--- config.mk ---
export PLATFORM = ihp-sg13g2
export DESIGN_NAME = mem_arbiter
export DESIGN_NICKNAME = d
export VERILOG_FILES = /design/src/rtl/cpu_types_pkg.sv /design/src/rtl/mem_arbiter.sv
export SDC_FILE = /design/constraint.sdc
export NUM_CORES = 1
export LEC_CHECK = 0
export ABC_AREA = 0
export BUFFER_PORTS_ARGS = -buffer_cell sg13g2_buf_2
export CAP_MARGIN = 10
export CELL_PAD_IN_SITES_DETAIL_PLACEMENT = 1
export CELL_PAD_IN_SITES_GLOBAL_PLACEMENT = 1
export CORE_AREA = 22 22 144 147
export DETAILED_ROUTE_END_ITERATION = 7
export DIE_AREA = 0 0 166 169
export GPL_TIMING_DRIVEN = 0
export PLACE_DENSITY_LB_ADDON = 0.1
export SLEW_MARGIN = 20
export SYNTH_ARGS = -nofsm -noshare
export SYNTH_HDL_FRONTEND = slang
export SYNTH_SLANG_ARGS = --single-unit
--- constraint.sdc ---
create_clock -name CLK -period 1.05 [get_ports CLK]
set_input_delay 0.105 -clock CLK [delete_from_list [all_inputs] [get_ports CLK]]
set_output_delay 0.105 -clock CLK [all_outputs]
set_load 0.02 [all_outputs]
--- src/rtl/cpu_types_pkg.sv ---
// cpu_types_pkg: shared CPU datapath types, RAM handshake states and memory arbiter states
package cpu_types_pkg;
  typedef logic [31:0] word_t;
  typedef enum logic [1:0] {FREE, BUSY, ACCESS, ERROR} ramstate_t;
  typedef enum logic [1:0] {IDLE, DGRANT, IGRANT} arbstate_t;
endpackage

--- src/rtl/mem_arbiter.sv ---
// mem_arbiter: shares one RAM port between instruction fetch and data access, data first with a starvation cap
module mem_arbiter
  import cpu_types_pkg::*;
#(
  parameter int STARVE_MAX  = 4,
  parameter int TIMEOUT_MAX = 15
) (
  input  logic      CLK,
  input  logic      nRST,
  input  logic      iREN,
  input  word_t     iaddr,
  output word_t     iload,
  output logic      iwait,
  input  logic      dREN,
  input  logic      dWEN,
  input  word_t     daddr,
  input  word_t     dstore,
  output word_t     dload,
  output logic      dwait,
  output logic      ramREN,
  output logic      ramWEN,
  output word_t     ramaddr,
  output word_t     ramstore,
  input  word_t     ramload,
  input  ramstate_t ramstate,
  output logic      err
);
  localparam logic [2:0] SMAX = 3'(STARVE_MAX);
  localparam logic [3:0] TMAX = 4'(TIMEOUT_MAX);
  arbstate_t state, next_state;
  logic [2:0] starv;
  logic [3:0] tmo;
  logic dg, ig, dreq, req, done, fail, fin;
  assign dg   = state == DGRANT;
  assign ig   = state == IGRANT;
  assign dreq = dREN | dWEN;
  assign req  = dg ? dreq : ig & iREN;
  assign done = req & (ramstate == ACCESS);
  // a clean ACCESS wins over a timeout landing in the same cycle
  assign fail = req & (ramstate != ACCESS) & ((ramstate == ERROR) | (tmo == TMAX));
  assign fin  = done | fail;
  always_comb begin
    next_state = state == IDLE ? ((dreq && starv < SMAX) ? DGRANT : iREN ? IGRANT : IDLE)
                               : (req && !fin) ? state : IDLE;
  end
  assign ramREN   = dg ? dREN & ~dWEN : ig & iREN;
  assign ramWEN   = dg & dWEN;
  assign ramaddr  = dg ? daddr : ig ? iaddr : '0;
  assign ramstore = dg ? dstore : '0;
  assign iwait    = iREN & ~(ig & fin);
  assign dwait    = dreq & ~(dg & fin);
  assign iload    = (ig & done) ? ramload : '0;
  assign dload    = (dg & done) ? ramload : '0;
  always_ff @(posedge CLK or negedge nRST) begin
    if (!nRST) begin
      state <= IDLE;
      starv <= '0;
      tmo   <= '0;
      err   <= 1'b0;
    end else begin
      state <= next_state;
      starv <= (dg & done & iREN) ? starv + {2'b0, ~&starv}
             : ((ig & done) | (state == IDLE & ~iREN)) ? '0 : starv;
      tmo   <= (state != IDLE && next_state != IDLE) ? tmo + 4'd1 : '0;
      err   <= err | fail;
    end
  end
endmodule

After elaboration in Yosys (flattened, before gate mapping)
Cells that the tools add are included.
{"block": "totals", "latchBits": 0, "out_inout_bits": 133, "mem_bits_rw": 0, "mem_bits_ro": 0, "ff_bits": 10, "memories": 0}
{"block": "classes", "mux": 14, "eq_ne": 6, "n_bitwise": 23, "n_addsub": 2, "shifts": 0, "n_mul": 0, "div": 0, "n_lt_le_gt_ge": 1, "n_reduce_logical": 10}
{"operator": "two-way mux 32 bit", "count": 5}
{"operator": "bitwise AND 1 bit", "count": 14}
{"operator": "two-way mux 2 bit", "count": 4}
{"operator": "equality test 2 bit (second input constant)", "count": 3}
{"operator": "two-way mux 3 bit", "count": 2}
{"operator": "nonzero test 2 bit", "count": 3}
{"operator": "bitwise OR 1 bit", "count": 5}
{"operator": "adder 4 x 1 -> 4 bit (second input constant)", "count": 1}
{"operator": "equality test 4 bit (second input constant)", "count": 1}
{"operator": "two-way mux 4 bit", "count": 1}
{"operator": "inverter 1 bit", "count": 4}
{"operator": "adder 3 x 1 -> 3 bit", "count": 1}
{"operator": "logical AND 1 bit", "count": 3}
{"operator": "less-than comparator 3 bit (second input constant)", "count": 1}
{"operator": "AND reduction 3 bit", "count": 1}
{"operator": "equality test 2 x 1 -> 1 bit (second input constant)", "count": 1}
{"operator": "zero test 1 bit", "count": 2}
{"operator": "zero test 2 bit", "count": 1}
{"operator": "two-way mux 1 bit", "count": 2}
{"operator": "inequality test 2 bit (second input constant)", "count": 1}

Logic depth before layout (Yosys ltp)
Gate-level depths: netlist of the first run.
{"block": "logic_depth", "depth_word": 13, "mapped_depth": 6, "ltp_nobuf": 4}

Worst setup path before layout of the first run
Ideal clock, no wire load.
{"block": "synth_timing", "path_type": "flip-flop to output port", "start": "register state[1]", "end": "output iload[10]", "setup_slack_ns": 0.071, "stages_incl_launch_ff": 7, "required_time_ns": 0.945, "arrival_ns": 0.874, "path_buffers": 2, "path_cell_list": "dfrbpq_1 -> nor2b_2 -> buf_8 -> nand2_2 -> nor2_2 -> buf_8 -> and2_1"}
{"block": "synth_via", "elab_chain_len": 6, "elab_cells_between_ends": 7, "cone_classes": "eq/ne (2); mux (2); bitwise (3)"}
{"item": "start, declared", "line_no": "mem_arbiter.sv:30", "rtl": "arbstate_t state, next_state;"}
{"item": "start signal, assigned", "line_no": "mem_arbiter.sv:61", "rtl": "state <= next_state;"}
{"item": "equality test 2 bit", "line_no": "mem_arbiter.sv:35", "rtl": "assign ig = state == IGRANT;"}
{"item": "bitwise AND 1 bit", "line_no": "mem_arbiter.sv:37", "rtl": "assign req = dg ? dreq : ig & iREN;"}
{"item": "two-way mux 1 bit", "line_no": "mem_arbiter.sv:37"}
{"item": "bitwise AND 1 bit", "line_no": "mem_arbiter.sv:38", "rtl": "assign done = req & (ramstate == ACCESS);"}
{"item": "bitwise AND 1 bit (*)", "line_no": "mem_arbiter.sv:52", "rtl": "assign iload = (ig & done) ? ramload : '0;"}
{"item": "two-way mux 32 bit (*)", "line_no": "mem_arbiter.sv:52"}
{"item": "end, declared", "line_no": "mem_arbiter.sv:12", "rtl": "output word_t iload,"}
Mark *: on every way between the ends. The rest lies on a longest branch, timed or not.

Worst setup path in the final report of the first run
{"block": "layout_timing", "start": "register state[1]", "end": "output iload[19]"}
The elaborated chain is that of the path after synthesis.

==> impl_metrics.csv, run 1 <==
group,metric,value,unit
flow_run,maxCapViolCount,0,
sta,timing.setup.tns,-17880,ps
global_routing,gr-total-overflow,0,
power,p_per_area,450.1,nW/um2
clock_tree,cts_buffers,3,
finish,diodes,0,
drt,drtPass1Iterations,4,
sta,drv_fanout,0,
clock_tree,cts_tree,"done",
clock_tree,cts_htree_levels,1,
floorplan,start_util,17.69,%
power,p_int,2247,uW
finish,finalInstanceArea,7568,um2
drt,wl_per_cell,34.00,um
clock_tree,ctsHoldBuffers,0,
finish,final_common_cell,"buf_2",
synth,ys.warnings.count,1,
floorplan,die_area,28050,um2
sta,worst_slack,-234.3,ps
worst_setup_path,crit_fanout,8,
placement,gp_congestion,0.6489,
worst_setup_path,start_kind,"flip-flop",
power,power.total,3406,uW
power,leakage,0.5062,uW
clock_tree,path_clk_slew,40,ps
power,swShare,34.02,%
drt,drt_iter0_drc,123,
power,seqPwrFrac,17.3,%
finish,drive_gt1_share,59.39,%
floorplan,taps,0,
sta,slew_violations,0,
synth,synth_cell_types,24,
floorplan,die_h,169,um
sta,worst_pin_slew,276.1,ps
global_routing,grt_pass1_wl,26330,um
global_routing,grt_use_total,8.739,%
finish,syn2layout_area_growth,190.1,%
placement,port_buffers,267,
worst_setup_path,cp.arrival,1180,ps
floorplan,num_rows,32,
floorplan,coreArea,14750,um2
clock_tree,cts_root_buf,"buf_4",
synth,ys_ff_latch,10,
synth,synth_area,2609,um2
drt,postRouteAntennaNets,0,
global_routing,antenna_found_initial,0,
finish,mostFrequentLayoutCells,"buf_2 (179), buf_8 (121), and2_1 (89), a22oi_1 (34), inv_1 (34)",
synth,synth_nets,379,
drt,vias,2722,
sta,min_period,1284,ps
worst_setup_path,crit_required,940,ps
clock_tree,clockBufferDepth,2,
finish,nets,696,
placement,dp.final_hpwl,15580,um
sta,relSlewSlack,88.99,%
finish,stdcell_count,559,
drt,wirelength_metal2,10930,um
sta,fin_skew,1.422,ps
clock_tree,clock_sinks,10,
power,switchingPower,1159,uW
sta,setup_violations,134,
clock_tree,clk_latency,170,ps
drt,drc,0,
worst_setup_path,end_kind,"output pin",
drt,wirelength,19010,um
sta,finalHoldViolations,0,
placement,place_area,5169,um2
power,combPwrFrac,77.3,%
global_routing,grt_pass1_vias,3028,
sta,fin_crit_sh,122.3,%
drt,routed-wl-metal3,7773,um
power,vdd_ir_drop_max,11250,uV
floorplan,io_pins,268,
floorplan,die_w,166,um
synth,synthCells,244,
sta,max_freq,0.7786,GHz
status,status,"finished, violations left",
min_path,hold_class,"input port to flip-flop",
synth,yosysSeqAreaShare,18.79,%
sta,finalHoldWorstSlack,97.22,ps
placement,dp_cells,530,
status,failed_checks,"setup timing",
drt,vias_per_cell,4.869,
synth,syn_area_per_cell,10.69,um2
sta,rsz0062_at_grt,"true",
drt,wl_metal4,299,um
power,p_clk_share,5.5,%
global_routing,grt_start_max_net_pins,9,
worst_setup_path,worstSetupPathType,"flip-flop to output pin",
timing repair:
action,in CTS,in global routing
pin swaps,57,28
cloned,0,0
gates resized for setup,176,33
setup buffers,38,3
endpoints found under the hold margin,0,0
endpoints found under the setup margin,137,139
kinds of logic (layout without fill, tap and decap cells):
logic type	after synthesis	in the layout	share of synthesized area, %
AO/OA/AOI/OAI	47	47	18.67
XOR/XNOR	2	2	1.113
buffers and inverters	52	367	15.03
flip-flops	10	10	18.79
AND/OR/NAND/NOR	133	133	46.41
routing by layer:
metal   share of wire [%]  global-route usage, %  up-vias
Metal1                  -                      -     1422
Metal2                 58                  23.37     1270
Metal3                 41                  12.83       30
Metal4                1.6                 0.1466        0
Metal5                  0                      0        -
state kept, by name (all words and copies together) (netlist names):
signal,flops
starv,3
err,1
state,2
tmo,4
cells in the mapped netlist:
master	count	area [um2]
dfrbpq_1	10	489.9
or2_1	3	27.22
o21ai_1	1	9.072
nor3_1	5	45.36
and3_1	1	12.70
nand3b_1	2	25.40
xor2_1	1	14.52
buf_1	8	58.06
xnor2_1	1	14.52
a21oi_1	12	108.9
nor4_1	1	10.89
inv_1	34	185.1
nor2_1	8	58.06
a22oi_1	34	368.9
buf_2	6	54.43
nand2_2	1	10.89
nand2_1	3	21.77
nor2b_1	3	27.22
nand2b_1	4	36.29
nand3_1	1	9.072
buf_8	4	94.35
nor2_2	1	10.89
and2_1	98	889.1
nor2b_2	2	25.40
metrics by stage:
stage                     worst slack [ps]  utilization [%]
after CTS                           -246.7            49.75
after global placement              -93.72            34.12
final                               -234.3            51.32
after global routing                -302.4            51.32
after detailed placement            -449.4            35.05
after floorplan                      71.18                -
critical path, stage by stage (launching register included):
cell and delay (ps):
dfrbpq_2 200, nor2b_2 110, buf_2 90, nand2_2 60, nor2_2 150, buf_8 130, buf_16 70, and2_1 110
buf_8 90
power by group through the flow:
stage / registers, uW / clock network, uW / logic, uW
after global placement: 595 / 0 / 1460
final: 588 / 187 / 2630
after floorplan: 587 / 0 / 784
after global routing: 590 / 207 / 2770
after CTS: 588 / 189 / 2470
after detailed placement: 596 / 0 / 1530
final timing paths:
kind	from	endpoint	slack, ps	cells after the start
worst max-delay path	state[1]	iload[19]	-230	8
worst min-delay path	ramstate[1]	tmo[0]	100	2
worst min register to register	tmo[0]	tmo[0]	310	1
min in group asynchronous	nRST	tmo[3]	120	1
worst max register to register	state[1]	tmo[0]	-100	9
max in group asynchronous	nRST	starv[2]	640	2
final cells by class:
cell class | count | area (um2)
sequential | 10 | 493.5
multi-input combinational | 182 | 1762
clock buffer | 3 | 43.55
buffer | 16 | 399.2
fill | 1053 | 7180
inverter | 34 | 185.1
timing repair buffer | 314 | 4685
Power figures use the tool's default switching activity.
==> run 2, diff against run 1 <==
- CTS_CLUSTER_SIZE: default -> 8
- SKIP_CTS_REPAIR_TIMING: default -> 1
==> run 2 against run 1 <==
Net effect: the flow still finishes with violations (setup timing); sequential share of layout area shrank 0.21 points; die area is the same; fmax fell by 3.4%; sequential cell count did not move; first-iteration DRC count is 28% lower; register-to-register slack gained 130 ps; total power rose by 4.8%; global-route usage fell by 1.0 points; worst hold slack worse by 4.5 ps.
==> impl_metrics.csv, run 2 (same netlist as run 1, synthesis figures left out) <==
group,metric,value,unit
status,status,"finished, violations left",
status,failed_checks,"setup timing",
worst_setup_path,crit_required,940,ps
floorplan,num_rows,32,
finish,mostFrequentLayoutCells,"buf_2 (173), buf_8 (115), and2_1 (95), a22oi_1 (34), inv_1 (34)",
drt,vias,2769,
finish,final_common_cell,"buf_2",
drt,postRouteAntennaNets,0,
floorplan,die_area,28050,um2
worst_setup_path,start_kind,"flip-flop",
finish,drive_gt1_share,56.64,%
clock_tree,cts_root_buf,"buf_4",
finish,reg_top3,"tmo (4), starv (3), state (2)",
finish,syn2layout_area_growth,199.6,%
clock_tree,cts_htree_levels,1,
sta,rsz0062_at_grt,"true",
drt,drc,0,
sta,setup_violations,131,
power,power.total,3569,uW
drt,wl_per_cell,34.08,um
placement,dp.final_hpwl,15580,um
floorplan,start_util,17.69,%
global_routing,grt_pass1_wl,23400,um
global_routing,grt_pass1_vias,2802,
drt,wirelength,19260,um
finish,top_register,"tmo",
power,p_per_area,456.7,nW/um2
floorplan,coreArea,14750,um2
placement,port_buffers,267,
clock_tree,path_clk_slew,40,ps
clock_tree,clk_latency,170,ps
global_routing,grt_start_max_net_pins,9,
worst_setup_path,r2r_slack,30,ps
worst_setup_path,end_kind,"output pin",
floorplan,die_h,169,um
worst_setup_path,worstSetupPathType,"flip-flop to output pin",
floorplan,io_pins,268,
sta,drv_fanout,0,
global_routing,gr-total-overflow,0,
finish,largest_reg_flops,4,
placement,gp_congestion,0.6489,
drt,drtPass1Iterations,4,
finish,nets,702,
sta,fin_skew,1.007,ps
drt,drt_iter0_drc,88,
clock_tree,cts_tree,"done",
floorplan,taps,0,
sta,min_period,1329,ps
finish,n_fill_cell,1033,
power,vdd_ir_drop_max,8774,uV
worst_setup_path,cp.arrival,1220,ps
global_routing,antenna_found_initial,0,
flow_run,maxCapViolCount,0,
sta,fin_crit_sh,126.6,%
sta,relSlewSlack,90.54,%
drt,vias_per_cell,4.901,
floorplan,die_w,166,um
clock_tree,clock_sinks,10,
sta,finalHoldViolations,0,
sta,worst_slack,-279.2,ps
global_routing,grt_use_total,7.723,%
placement,place_ws,-449.4,ps
sta,slew_violations,0,
sta,worst_pin_slew,237.2,ps
power,leakage,0.5009,uW
clock_tree,clockBufferDepth,2,
finish,diodes,0,
worst_setup_path,crit_fanout,8,
clock_tree,cts_buffers,3,
min_path,hold_class,"input port to flip-flop",
sta,max_freq,0.7523,GHz
sta,finalHoldWorstSlack,92.71,ps
==> run 2: cell types whose count changed in the layout (fill, tap and decap cells not counted) <==
cell / before / now
buf_2: 179 / 173
a21oi_2: 1 / 0
buf_8: 121 / 115
nand2b_1: 3 / 4
and2_1: 89 / 95
buf_4: 4 / 3
and2_2: 9 / 3
a21oi_1: 11 / 12
buf_16: 10 / 19
nand2b_2: 1 / 0
buf_1: 19 / 29
==> run 2: final timing paths <==
kind                             startpoint  cells past startpoint        end
worst max-delay path               state[1]                      9  iload[26]
worst min-delay path            ramstate[1]                      2     tmo[0]
worst max register to register     state[1]                      8   starv[0]
worst min register to register     state[1]                      1   state[0]
max in group asynchronous              nRST                      2   starv[2]
min in group asynchronous              nRST                      1     tmo[3]
==> run 2: per-stage QoR <==
step	TNS [ps]	util (%)	cells	area, um2
6_report	-21790	53.00	565	7816
5_1_grt	-30430	53.00	565	7816
4_1_cts	-62710	35.35	533	5213
3_5_place_dp	-37160	35.05	530	5169
3_3_place_gp	-5442	34.12	511	5031
2_1_floorplan	0	-	244	2609
==> run 2: cell type report <==
type                            count  area (um2)  area share, %
Multi-Input combinational cell    182        1740          22.26
Timing Repair Buffer              320        4832          61.82
Sequential cell                    10       493.5          6.314
Inverter                           34       185.1          2.368
Buffer                             16       522.5          6.685
Clock buffer                        3       43.55         0.5571
==> run 2: critical path: stages, from the launching register on <==
cell	delay, ps
dfrbpq_2	220
nor2b_2	140
buf_8	90
nand2_2	60
nor2_2	100
buf_2	110
buf_8	80
buf_16	70
and2_1	110
buf_8	90
==> run 2: power by group <==
group | internal [uW] | switching, uW
Combinational | 1710 | 1080
Sequential | 560 | 31.6
Clock | 105 | 80.2
Total | 2370 | 1200
==> run 2: per-layer routing <==
| metal | global-route usage (%) | routed length (um) |
|---|---|---|
| Metal2 | 19.65 | 11110 |
| Metal3 | 12.18 | 7830 |
| Metal4 | 0 | 277 |
| Metal5 | 0 | 35 |
==> run 3, diff against run 2 <==
- PLACE_DENSITY_LB_ADDON: 0.1 -> 0.12
==> run 3 against run 2 <==
Net effect: the run still ends with setup timing unresolved; non-clock buffer count decreased by 9; design area decreased by 1.6%; critical path depth did not move; global-route usage barely moved; sequential cell count stayed put; highest routed layer is now Metal4.
==> impl_metrics.csv, run 3 (same netlist as run 1, synthesis figures left out) <==
group,metric,value,unit
worst_setup_path,start_kind,"flip-flop",
finish,syn2layout_area_growth,194.9,%
worst_setup_path,r2r_start,"state[1]",
worst_setup_path,crit_fanout,8,
clock_tree,cts_buffers,3,
drt,vias_per_cell,4.869,
global_routing,antenna_found_initial,0,
floorplan,io_pins,268,
clock_tree,cts_root_buf,"buf_4",
drt,vias,2707,
global_routing,grt_start_max_net_pins,9,
finish,mostFrequentLayoutCells,"buf_2 (174), buf_8 (114), and2_1 (97), a22oi_1 (34), inv_1 (34)",
sta,timing.setup.tns,-19340,ps
clock_tree,clockBufferDepth,2,
placement,port_buffers,267,
sta,rsz0062_at_grt,"true",
placement,gp_congestion,0.6538,
status,failed_checks,"setup timing",
clock_tree,clk_latency,160,ps
drt,wl_per_cell,34.32,um
power,leakage,0.5090,uW
worst_setup_path,crit_required,940,ps
clock_tree,cts_htree_levels,1,
drt,drtPass1Iterations,4,
drt,wl_metal4,252,um
min_path,hold_class,"input port to flip-flop",
floorplan,taps,0,
drt,drc,0,
finish,final_common_cell,"buf_2",
clock_tree,path_clk_slew,40,ps
floorplan,die_w,166,um
finish,largest_reg_flops,4,
worst_setup_path,r2r.worst_path.cells,6,
sta,min_period,1275,ps
sta,slew_violations,0,
worst_setup_path,cp.arrival,1170,ps
worst_setup_path,worstSetupPathType,"flip-flop to output pin",
global_routing,gr-total-overflow,0,
floorplan,num_rows,32,
drt,postRouteAntennaNets,0,
min_path,min_from,"ramstate[1]",
sta,worst_slack,-224.8,ps
worst_setup_path,r2r-end,"starv[1]",
finish,drive_gt1_share,57.01,%
sta,relSlewSlack,91.10,%
power,vdd_ir_drop_max,7919,uV
placement,dp_cells,530,
power,p_per_area,448.4,nW/um2
sta,fin_crit_sh,121.4,%
finish,stdcell_count,556,
drt,routed-wl-metal3,7580,um
min_path,min_to,"tmo[0]",
sta,finalHoldViolations,0,
finish,diodes,0,
global_routing,grt_pass1_wl,23140,um
sta,finalHoldWorstSlack,86.40,ps
worst_setup_path,r2r_slack,130,ps
finish,n_fill_cell,1040,
floorplan,start_util,17.69,%
finish,reg_top3,"tmo (4), starv (3), state (2)",
finish,top_register,"tmo",
flow_run,maxCapViolCount,0,
min_path,hold_path_depth,2,
placement,dp.final_hpwl,15710,um
global_routing,grt_use_total,7.685,%
sta,worst_pin_slew,223.2,ps
worst_setup_path,end_kind,"output pin",
power,power.total,3451,uW
sta,setup_violations,131,
sta,fin_skew,2.146,ps
drt,wirelength_metal2,11250,um
status,status,"finished, violations left",
global_routing,grt_pass1_vias,2671,
sta,max_freq,0.7844,GHz
drt,wirelength,19080,um
floorplan,die_h,169,um
floorplan,die_area,28050,um2
drt,drt_iter0_drc,74,
clock_tree,clock_sinks,10,
floorplan,coreArea,14750,um2
finish,nets,693,
sta,drv_fanout,0,
clock_tree,cts_tree,"done",
==> run 3: cell count changes in the layout (fill, tap and decap cells not counted), sizes merged <==
cell / change
buf: -9
==> run 3: worst max-delay path by stage <==
stage | start | endpoint | depth (start not counted)
2_1_floorplan | state[1] | iload[10] | 6
3_3_place_gp | state[1] | iload[23] | 7
3_5_place_dp | state[1] | iload[23] | 9
4_1_cts | state[1] | iload[23] | 9
5_1_grt | state[1] | iload[4] | 9
6_report | state[1] | ramaddr[7] | 9
==> run 3: area by class of cell <==
class,count,area (um2),area share (%)
Buffer,15,477.2,6.201
Sequential cell,10,493.5,6.414
Clock buffer,3,43.55,0.5659
Timing Repair Buffer,312,4759,61.85
Inverter,34,185.1,2.405
Multi-Input combinational cell,182,1736,22.57
==> run 3: per-layer routing <==
metal   part of all wire, %  vias up  track usage [%]
Metal1                    -     1422                -
Metal2                   59     1264            20.31
Metal3                   40       21            11.56
Metal4                  1.3        0                0
Metal5                    0        -                0
==> run 3: critical path, stage by stage (launching register included) <==
cell and delay (ps):
dfrbpq_2 210, nor2b_2 140, buf_8 90, buf_2 110, buf_2 100, buf_8 70
buf_8 70, a22oi_1 60, inv_1 60, buf_8 90
==> run 3: through the flow <==
| stage | setup WS (ps) | utilization (%) | area [um2] |
|---|---|---|---|
| after global placement | -91.68 | 34.12 | 5031 |
| after CTS | -675.6 | 35.35 | 5213 |
| final | -224.8 | 52.18 | 7695 |
| after detailed placement | -493.3 | 35.05 | 5169 |
| after floorplan | 71.18 | - | 2609 |
| after global routing | -292.5 | 52.18 | 7695 |
==> run 3: power by group <==
group	internal, uW	switching, uW
logic	1620	1060
clock network	104	71.8
registers	560	30.5
